`src/rtl/seg7_scan.sv`:
```
// seg7_scan
// Time-multiplexed scanner for a common-anode seven-segment display bank.
// Walks through DIGITS hex digits, one slot of REFRESH_DIV cycles per digit.
// Each slot starts with DEAD_CYCLES cycles of all anodes off to suppress ghosting.
// A newly loaded word is held back until the end of the frame, so a frame never
// mixes nibbles from two different words.
//
// Ports:
//   clk        - single clock, rising edge
//   rst        - asynchronous active-high reset
//   value      - hex word to display, nibble i drives digit i (digit 0 = LSN)
//   load       - capture value on this edge
//   lz_blank   - leading-zero blanking enable
//   nibble     - hex digit of the active slot, to the segment decoder
//   an         - active-low anode selects, at most one bit low
//   frame_done - one-cycle pulse on the last cycle of the last digit
//   pending    - a loaded word is waiting for the frame boundary
module seg7_scan #(
  parameter int DIGITS      = 8,
  parameter int REFRESH_DIV = 100000,
  parameter int DEAD_CYCLES = 2
) (
  input  logic                  clk,
  input  logic                  rst,
  input  logic [4*DIGITS-1:0]   value,
  input  logic                  load,
  input  logic                  lz_blank,
  output logic [3:0]            nibble,
  output logic [DIGITS-1:0]     an,
  output logic                  frame_done,
  output logic                  pending
);

  localparam int CW = (REFRESH_DIV > 1) ? $clog2(REFRESH_DIV) : 1;
  localparam int IW = (DIGITS > 1) ? $clog2(DIGITS) : 1;
  localparam logic [CW-1:0] CNT_LAST = CW'(REFRESH_DIV - 1);
  localparam logic [IW-1:0] IDX_LAST = IW'(DIGITS - 1);

  logic [CW-1:0]         cnt, cnt_nx;
  logic [IW-1:0]         idx, idx_nx;
  logic [4*DIGITS-1:0]   shadow, shadow_nx;
  logic [4*DIGITS-1:0]   pend_word, pend_word_nx;
  logic                  pend_flag, pend_flag_nx;

  logic                  slot_end;
  logic                  boundary;
  logic [DIGITS-1:0]     zero_above;
  logic                  zero_run;
  logic [3:0]            nib_sel;
  logic                  sel_zero;
  logic                  blank;
  logic                  lit;
  logic [3:0]            nibble_nx;
  logic [DIGITS-1:0]     an_nx;
  logic                  frame_done_nx;

  // Next-state logic for the scan position and the word buffers.
  // A load coinciding with the frame boundary goes straight to the shadow.
  always_comb begin
    slot_end     = (cnt == CNT_LAST);
    boundary     = slot_end && (idx == IDX_LAST);
    cnt_nx       = slot_end ? '0 : cnt + CW'(1);
    idx_nx       = idx;
    if (slot_end) begin
      idx_nx = (idx == IDX_LAST) ? '0 : idx + IW'(1);
    end
    pend_word_nx = load ? value : pend_word;
    pend_flag_nx = pend_flag;
    shadow_nx    = shadow;
    if (boundary) begin
      pend_flag_nx = 1'b0;
      if (load) begin
        shadow_nx = value;
      end else if (pend_flag) begin
        shadow_nx = pend_word;
      end
    end else if (load) begin
      pend_flag_nx = 1'b1;
    end
  end

  // Output pre-computation from the next-state values, so the registered
  // outputs change on the same edge as the state they describe.
  // zero_above[i] is set when nibbles i..DIGITS-1 of the next shadow are zero.
  always_comb begin
    zero_run = 1'b1;
    zero_above = '0;
    for (int i = DIGITS - 1; i >= 0; i--) begin
      zero_run = zero_run && (shadow_nx[4*i +: 4] == 4'h0);
      zero_above[i] = zero_run;
    end

    nib_sel  = 4'h0;
    sel_zero = 1'b0;
    for (int i = 0; i < DIGITS; i++) begin
      if (idx_nx == IW'(i)) begin
        nib_sel  = shadow_nx[4*i +: 4];
        sel_zero = zero_above[i];
      end
    end

    blank = lz_blank && (idx_nx != '0) && sel_zero;
    lit   = !blank && ((DEAD_CYCLES == 0) || (int'(cnt_nx) >= DEAD_CYCLES));

    an_nx = '1;
    if (lit) begin
      for (int i = 0; i < DIGITS; i++) begin
        if (idx_nx == IW'(i)) begin
          an_nx[i] = 1'b0;
        end
      end
    end

    nibble_nx     = blank ? 4'h0 : nib_sel;
    frame_done_nx = (cnt_nx == CNT_LAST) && (idx_nx == IDX_LAST);
  end

  // Scan position and word buffers.
  always_ff @(posedge clk or posedge rst) begin
    if (rst) begin
      cnt       <= '0;
      idx       <= '0;
      shadow    <= '0;
      pend_word <= '0;
      pend_flag <= 1'b0;
    end else begin
      cnt       <= cnt_nx;
      idx       <= idx_nx;
      shadow    <= shadow_nx;
      pend_word <= pend_word_nx;
      pend_flag <= pend_flag_nx;
    end
  end

  // Registered outputs, glitch-free toward the display pins.
  always_ff @(posedge clk or posedge rst) begin
    if (rst) begin
      an         <= '1;
      nibble     <= 4'h0;
      frame_done <= 1'b0;
      pending    <= 1'b0;
    end else begin
      an         <= an_nx;
      nibble     <= nibble_nx;
      frame_done <= frame_done_nx;
      pending    <= pend_flag_nx;
    end
  end

endmodule

```
`config.mk`:
```
export PLATFORM = asap7
export DESIGN_NAME = seg7_scan
export DESIGN_NICKNAME = d
export VERILOG_FILES = /design/src/rtl/seg7_scan.sv
export SDC_FILE = /design/constraint.sdc
export NUM_CORES = 1
export LEC_CHECK = 0
export ABC_CLOCK_PERIOD_IN_PS = 430
export BUFFER_PORTS_ARGS = -buffer_cell BUFx2_ASAP7_75t_R
export CAP_MARGIN = 20
export CORE_MARGIN = 1.2
export CORE_UTILIZATION = 30
export CORNER = BC
export CTS_CLUSTER_SIZE = 30
export DETAILED_ROUTE_END_ITERATION = 10
export GPL_TIMING_DRIVEN = 1
export SYNTH_ARGS = -nofsm -noshare
export SYNTH_HDL_FRONTEND = slang
export SYNTH_SLANG_ARGS = --single-unit
```
`constraint.sdc`:
```
# times in ps, capacitances in fF
create_clock -name clk -period 430 [get_ports clk]
set_input_delay 43 -clock clk [delete_from_list [all_inputs] [get_ports clk]]
set_output_delay 43 -clock clk [all_outputs]
set_load 1 [all_outputs]
```
==> impl_metrics.yaml, run 1 <==
clock_tree:
  cts_hold_buf: 0
  clk_latency_ps: 51
  cts_buffers: 9
  cts_buffer_depth: 2
  post-cts-setup-buffers: 0
  cts.htree.levels: 3
  cts_sinks: 98
  cts_tree: "built"
  cts-root-buf: "BUFx4"
  cts_resized: 0
  clkTransAtPathRegs_ps: 23
floorplan:
  start_util_pct: 30.48
  core_area_sq_um: 238.5
  rows: 57
  io-pin-count: 50
  die_y_um: 17.97
  die_x_um: 17.97
  die_area_sq_um: 322.8
final_layout:
  nets: 649
  final_cells: 732
  fin_util_pct: 35.42
  diodes: 0
  area_growth_pct: 16.20
  final_cell_mix: "DFFASRHQNx1 (98), TIEHIx1 (98), NAND2x1 (72), OA21x2 (62), BUFx2 (49)"
  drive_gt1_share_pct: 29.45
worst_hold_path:
  hold_class: "input port to register"
worst_setup_path:
  critPathLaunchType: "register"
  crit_arrival_ps: 411
  path_max_fanout: 9
  worstPathRequired_ps: 467
  cp-end-kind: "register"
  path_class: "register to register"
route:
  drtIter0Drc: 136
  viasPerCell: 6.534
  antenna_left: 0
  wl_m4_um: 90
  num_vias: 4783
  top_layer_used: "M5"
  m3WireLength_um: 753
  dr.pass1.iters: 4
  routed_wirelength_um: 1442
  drc: 0
  wl_m2_um: 552
  wl_per_cell_um: 1.970
sta:
  min_period_ps: 374.0
  setup_violations: 0
  worstMarginPinSlew_ps: 242.0
  tns_ps: 0
  relSlewSlack_pct: 24.38
  rsz0062_at_grt: "false"
  fmax_ghz: 2.674
  finalCritPeriodShare_pct: 86.98
  finalHoldViolations: 0
  finalClockSkew_ps: 4.867
  report.final.slew_viol_count: 0
power:
  max-vdd-ir-drop_mv: 1.492
  leakagePower_nw: 42.00
  power_density_nw_per_um2: 6872
run:
  drv_cap: 0
global_routing:
  grt_max_degree: 61
  grt_first_pass_wirelength_um: 2323
  grt_pass1_vias: 4499
  grt_usage_pct: 5.605
  overflow: 0
logic_synthesis:
  yosysWarnings: 1
  syn_area_sq_um: 72.71
  syn_avg_cell_area_sq_um: 0.1537
  yosysUniqueCellTypes: 35
  syn_inst: 473
  ys_ff_latch: 98
  ys_async_sr_fraction_pct: 100.0
  synth.yosys.seq_area_share_pct: 51.09
  synth_ff_type: "DFFASRHQNx1"
placement:
  post-dp-hpwl_um: 1102
  port_buffers: 49
  gp_congestion: 0.5704
  post-place-cells: 716
run_status:
  status: "completed"
per-stage QoR:
step                      power, mW  worst slack, ps  hold slack, ps  area (sq um)
after global routing         0.6005            42.43           2.837         84.49
after floorplan              0.3580            94.54           28.80         76.95
final                        0.5806            55.98           4.858         84.49
after detailed placement     0.3700            65.04           40.97         82.58
after CTS                    0.5845            59.53           3.428         84.49
after global placement       0.3690            71.21           40.56         82.58
state kept, by name (all words and copies together) (netlist names):
name        count
an              8
cnt            17
frame_done      1
idx             3
nibble          4
pend_word      32
pending         1
shadow         32
worst max-delay path, cell delays in order, from the launching register on:
cell         delay [ps]
DFFASRHQNx1          63
OR5x1                48
OR4x2                43
OR3x1                43
XNOR2x1              24
INVx2                15
AND3x2               24
NOR3x1               11
AND5x1               31
AOI211x1             35
NAND2x1              17
per-layer routing:
metal  up-vias  global-route usage, %
M1        1794                      -
M2        2716                  12.33
M3         224                  11.65
M4          49                  1.488
M5           0                  1.879
M6           0                      0
M7           -                      0
cells by family (layout without fill, tap and decap cells):
family	count (synthesis)	in the layout	share of synthesized area, %
compound gates	122	122	18.73
flops	98	98	51.09
other cells	1	98	0.06016
xor+xnor	12	12	2.667
buf+inv	66	114	5.133
simple gates	174	174	22.32
synthesized netlist by cell type, types with 4 or more instances:
cell,instances,area share (%)
OR4x1,12,1.7
DFFASRHQNx1,98,51
BUFx2,17,1.7
AND3x1,12,1.4
OA211x2,7,1.1
INVx1,43,2.6
OR3x1,18,2.2
OR2x2,12,1.4
AOI211x1,4,0.96
AOI21x1,9,1.4
AND2x2,11,1.3
AO22x1,4,0.72
AND5x1,7,1.1
AO21x1,12,1.4
XOR2x2,5,1.1
XNOR2x2,6,1.3
OAI21x1,17,2.7
AND4x1,8,1.1
OA21x2,62,8.7
NAND2x1,72,8.7
NOR2x1,13,1.6
final timing paths:
| check | from | endpoint | slack, ps | depth (start not counted) |
|---|---|---|---|---|
| max reg2reg | cnt[1] | an[5] | 56 | 10 |
| min | value[9] | pend_word[9] | 5 | 3 |
| min in group asynchronous | rst | pend_word[30] | 22 | 2 |
| max in group asynchronous | rst | shadow[21] | 317 | 3 |
| max | cnt[1] | an[5] | 56 | 10 |
| min reg2reg | shadow[15] | shadow[15] | 41 | 1 |
cell type report:
class / instances / area (sq um)
timing repair buffer: 54 / 4.068
fill: 1134 / 154.0
clock buffer: 12 / 1.560
tap: 114 / 3.324
inverter: 44 / 1.968
sequential: 98 / 37.15
tie: 98 / 4.287
multi-input combinational: 308 / 31.78
clock inverter: 4 / 0.3499
power by group:
part,internal (mW),switching (mW)
Clock,0.0982,0.120
Combinational,0.0278,0.0409
Sequential,0.286,0.00727
(Power assumes the default switching activity.)
==> run 2: changes to the inputs <==
--- a/config.mk
+++ b/config.mk
@@ -8,12 +8,11 @@
 export ABC_CLOCK_PERIOD_IN_PS = 430
 export BUFFER_PORTS_ARGS = -buffer_cell BUFx2_ASAP7_75t_R
 export CAP_MARGIN = 20
-export CORE_MARGIN = 1.2
 export CORE_UTILIZATION = 30
 export CORNER = BC
 export CTS_CLUSTER_SIZE = 30
 export DETAILED_ROUTE_END_ITERATION = 10
-export GPL_TIMING_DRIVEN = 1
+export GPL_TIMING_DRIVEN = 0
 export SYNTH_ARGS = -nofsm -noshare
 export SYNTH_HDL_FRONTEND = slang
 export SYNTH_SLANG_ARGS = --single-unit
==> run 2 against run 1 <==
  * Maximum frequency is 0.57% higher
  * Final cell count increased by 2.5%
  * Total power fell by 1.9%
  * Hold slack got worse by 0.79 ps
  * Sequential cell count unchanged
  * Sequential share of layout area fell by 0.86 points
  * Largest power group unchanged
  * Highest routed layer unchanged
==> impl_metrics.yaml, run 2 (same netlist as run 1, synthesis figures left out) <==
route:
  wl_per_cell_um: 1.953
  m3WireLength_um: 760
  viasPerCell: 6.411
  drc: 0
  wl_m2_um: 565
  wl_m4_um: 102
  routed_wirelength_um: 1465
  drtIter0Drc: 150
  num_vias: 4808
  dr.pass1.iters: 3
  antenna_left: 0
clock_tree:
  cts_buffers: 9
  post-cts-setup-buffers: 0
  cts_resized: 0
  cts_tree: "built"
  cts.htree.levels: 3
  cts-root-buf: "BUFx4"
  cts_sinks: 98
  clk_latency_ps: 51
  cts_hold_buf: 0
  clkTransAtPathRegs_ps: 23
  cts_buffer_depth: 2
global_routing:
  grt_pass1_vias: 4615
  overflow: 0
  grt_first_pass_wirelength_um: 2343
  grt_max_degree: 37
  grt_usage_pct: 6.003
placement:
  port_buffers: 48
  gp_congestion: 0.5626
  post-dp-hpwl_um: 1139
  pre_cts_slack_ps: 66.29
  post-place-cells: 734
sta:
  relSlewSlack_pct: 57.90
  setup_violations: 0
  fmax_ghz: 2.689
  rsz0062_at_grt: "false"
  min_period_ps: 371.9
  finalHoldViolations: 0
  worstMarginPinSlew_ps: 134.7
  finalCritPeriodShare_pct: 86.49
  report.final.slew_viol_count: 0
  tns_ps: 0
  setup_ws_ps: 58.11
  finalClockSkew_ps: 4.706
worst_setup_path:
  worstPathRequired_ps: 466
  path_max_fanout: 9
  r2r-start: "cnt[4]"
  crit_path_start: "cnt[4]"
  path_class: "register to register"
  crit_arrival_ps: 408
  cp-end-kind: "register"
  critPathLaunchType: "register"
final_layout:
  nets: 667
  nFillCells: 1135
  fin_util_pct: 36.13
  drive_gt1_share_pct: 31.29
  largestRegisters: "pend_word (32), shadow (32), cnt (17)"
  final_cells: 750
  final_cell_mix: "DFFASRHQNx1 (98), TIEHIx1 (98), NAND2x1 (72), BUFx2 (65), OA21x2 (62)"
  area_growth_pct: 18.53
  diodes: 0
worst_hold_path:
  min_from: "value[12]"
  hold_class: "input port to register"
power:
  p_total_mw: 0.5697
  power_density_nw_per_um2: 6610
  leakagePower_nw: 44.12
  max-vdd-ir-drop_mv: 2.070
floorplan:
  start_util_pct: 30.48
  core_area_sq_um: 238.5
  io-pin-count: 50
  die_area_sq_um: 308.6
  rows: 57
  die_y_um: 17.57
  die_x_um: 17.57
run:
  drv_cap: 0
run_status:
  status: "completed"
-- run 2: worst max-delay path, stage by stage, from the launching register on --
cell and delay (ps):
DFFASRHQNx1 59, OR5x1 50, OR4x2 44, OR3x1 25, BUFx6f 17, XNOR2x1 17, INVx2 15, AND3x2 24
NOR3x1 11, AND5x1 32, AOI211x1 38, NAND2x1 21
-- run 2: layout make-up --
type / instances / area [sq um] / share of cell area, %
Inverter: 44 / 1.954 / 2.267
Sequential cell: 98 / 37.15 / 43.11
Tie cell: 98 / 4.287 / 4.974
Timing Repair Buffer: 50 / 4.141 / 4.805
Clock buffer: 11 / 1.327 / 1.540
Tap cell: 114 / 3.324 / 3.857
Multi-Input combinational cell: 308 / 31.78 / 36.88
Clock inverter: 5 / 0.4228 / 0.4906
Buffer: 22 / 1.793 / 2.081
-- run 2: per-stage QoR --
stage	hold slack [ps]	area, sq um
5_1_grt	2.323	86.18
4_1_cts	2.409	86.18
3_5_place_dp	30.30	84.43
2_1_floorplan	28.80	76.95
6_report	4.067	86.18
3_3_place_gp	30.43	83.78
-- run 2: power breakdown --
| part | switching, mW | total, mW | internal [mW] |
|---|---|---|---|
| Clock | 0.121 | 0.205 | 0.0837 |
| Sequential | 0.00733 | 0.293 | 0.286 |
| Combinational | 0.0418 | 0.0711 | 0.0293 |
| Total | 0.171 | 0.570 | 0.399 |
-- run 2: worst paths after layout --
kind | endpoint | slack (ps) | depth (start not counted)
min | pend_word[12] | 4 | 3
min reg2reg | cnt[0] | 30 | 0
max in group asynchronous | an[6] | 310 | 4
min in group asynchronous | frame_done | 13 | 2
max reg2reg | an[3] | 58 | 11
max | an[3] | 58 | 11
-- run 2: metal layers --
metal  vias to the layer above  global-route usage (%)  share of wire (%)
M2                        2735                   13.59                 39
M6                           0                       0                  0
M1                        1829                       -                  -
M4                          36                   1.681                7.0
M3                         208                   12.49                 52
M7                           -                       0                  0
M5                           0                   1.514                2.5
==> run 3: changes to the inputs <==
--- a/config.mk
+++ b/config.mk
@@ -8,11 +8,15 @@
 export ABC_CLOCK_PERIOD_IN_PS = 430
 export BUFFER_PORTS_ARGS = -buffer_cell BUFx2_ASAP7_75t_R
 export CAP_MARGIN = 20
+export CELL_PAD_IN_SITES_DETAIL_PLACEMENT = 0
+export CELL_PAD_IN_SITES_GLOBAL_PLACEMENT = 1
 export CORE_UTILIZATION = 30
 export CORNER = BC
 export CTS_CLUSTER_SIZE = 30
 export DETAILED_ROUTE_END_ITERATION = 10
 export GPL_TIMING_DRIVEN = 0
+export PLACE_DENSITY_LB_ADDON = 0.1
 export SYNTH_ARGS = -nofsm -noshare
 export SYNTH_HDL_FRONTEND = slang
 export SYNTH_SLANG_ARGS = --single-unit
+export TNS_END_PERCENT = 50
==> run 3 against run 2 <==
  * Die area stayed put
  * Non-clock buffer count up 3
  * Critical path depth did not move
  * Wire length is 7.2% higher
  * Highest routed layer unchanged
==> impl_metrics.yaml, run 3 (same netlist as run 1, synthesis figures left out) <==
power:
  p_total_mw: 0.5600
  max-vdd-ir-drop_mv: 1.604
  leakagePower_nw: 44.36
  combPwrFrac_pct: 13.0
  switchingPower_mw: 0.1785
  power_density_nw_per_um2: 6459
  internal_power_mw: 0.3815
  clockPowerShare_pct: 34.6
  switching_share_pct: 31.88
  seqPwrFrac_pct: 52.3
route:
  viasPerCell: 6.384
  wl_per_cell_um: 2.086
  drc: 0
  dr.pass1.iters: 4
  num_vias: 4807
  drtIter0Drc: 145
  routed_wirelength_um: 1571
  antenna_left: 0
floorplan:
  die_y_um: 17.57
  io-pin-count: 50
  die_x_um: 17.57
  start_util_pct: 30.48
  core_area_sq_um: 238.5
  rows: 57
  die_area_sq_um: 308.6
clock_tree:
  cts_buffer_depth: 2
  cts.htree.levels: 3
  cts_sinks: 98
  clkTransAtPathRegs_ps: 24
  cts_tree: "built"
  cts_resized: 0
  cts_buffers: 9
  cts_hold_buf: 1
  post-cts-setup-buffers: 0
  clk_latency_ps: 50
  cts-root-buf: "BUFx4"
global_routing:
  grt_first_pass_wirelength_um: 2423
  grt_max_degree: 32
  overflow: 0
  grt_pass1_vias: 4598
  grt_usage_pct: 6.311
sta:
  finalHoldViolations: 0
  fmax_ghz: 2.695
  min_period_ps: 371.0
  finalCritPeriodShare_pct: 86.29
  finalClockSkew_ps: 4.158
  tns_ps: 0
  report.final.slew_viol_count: 0
  rsz0062_at_grt: "false"
  worstMarginPinSlew_ps: 69.24
  relSlewSlack_pct: 78.36
  setup_violations: 0
run_status:
  status: "completed"
worst_hold_path:
  hold_class: "input port to register"
  min_to: "pend_word[9]"
  hold_path_depth: 3
  min_from: "value[9]"
final_layout:
  final_cell_mix: "DFFASRHQNx1 (98), TIEHIx1 (98), NAND2x1 (72), BUFx2 (68), OA21x2 (62)"
  drive_gt1_share_pct: 31.61
  nFillCells: 1231
  diodes: 0
  area_growth_pct: 19.25
  nets: 670
  design_area_sq_um: 86.71
  largestRegisters: "pend_word (32), shadow (32), cnt (17)"
worst_setup_path:
  critical_path.max_stage_delay_ps: 59
  path_class: "register to register"
  worstPathCellList: "OR5x1, OR4x2, OR3x1, BUFx6f, XNOR2x1, INVx2, AND3x2, NOR3x1, AND5x1, AOI211x1, NAND2x1"
  r2r_slack_ps: 59
  crit_arrival_ps: 406
  cp-end-kind: "register"
  r2r_end: "an[4]"
  r2r_cells: 11
  cp_slowest_cell: "DFFASRHQNx1"
  r2r-start: "cnt[4]"
  path_max_fanout: 9
  critPathLaunchType: "register"
  worstPathRequired_ps: 465
placement:
  port_buffers: 48
  placed_cell_area_sq_um: 84.75
  gp_congestion: 0.5528
  post-dp-hpwl_um: 1221
run:
  drv_cap: 0
[run 3: cell types whose count changed in the layout (fill, tap and decap cells not counted), sizes merged]
cell	previous run	this run
BUF	83	85
CKINVDC	0	1
[run 3: routing by layer]
layer	wire length (um)	GRT usage, %
M2	684	14.92
M3	769	12.55
M4	68	1.386
M5	50	2.058
M6	0	0
M7	0	0
[run 3: how the worst max path moves through the flow]
| stage | startpoint | endpoint | slack [ps] | cells past startpoint |
|---|---|---|---|---|
| 2_1_floorplan | cnt[4] | an[1] | 95 | 11 |
| 3_3_place_gp | rst | an[7] | 29 | 2 |
| 3_5_place_dp | cnt[4] | an[1] | 64 | 11 |
| 4_1_cts | cnt[4] | an[4] | 58 | 11 |
| 5_1_grt | cnt[4] | an[4] | 44 | 11 |
| 6_report | cnt[4] | an[4] | 59 | 11 |
[run 3: final cells by class]
class	count	area, sq um	area share (%)
flip-flops and latches	98	37.15	42.85
multi-input cells	308	31.78	36.66
repair buffers	53	4.607	5.314
tie cells	98	4.287	4.944
well taps	114	3.324	3.834
inverters	44	1.954	2.253
plain buffers	22	1.793	2.068
clock buffers	10	0.9914	1.143
clock inverters	6	0.8165	0.9417
[run 3: power by group through the flow]
stage	combinational [mW]	clock, mW	sequential (mW)
4_1_cts	0.0732	0.200	0.293
3_5_place_dp	0.0728	0	0.302
2_1_floorplan	0.0546	0	0.303
3_3_place_gp	0.0686	0	0.305
6_report	0.0729	0.194	0.293
5_1_grt	0.0775	0.209	0.294
[run 3: critical path: cells and delay by family (launching register included)]
family	cells	cell delay (ps)
AOI/OAI and AO/OA	1	38
xor gates and xnor gates	1	17
buffers and inverters	2	32
DFF	1	59
and+or+nand+nor	7	205
[run 3: through the flow]
step | cells | setup slack (ps) | hold WS (ps) | utilization [%]
6_report | 753 | 58.95 | 3.571 | 36.35
5_1_grt | 753 | 44.13 | 0.1080 | 36.35
4_1_cts | 752 | 57.91 | 1.215 | 36.32
3_5_place_dp | 735 | 63.93 | 30.58 | 35.53
3_3_place_gp | 732 | 28.77 | 30.26 | 35.12
2_1_floorplan | 570 | 94.54 | 28.80 | -
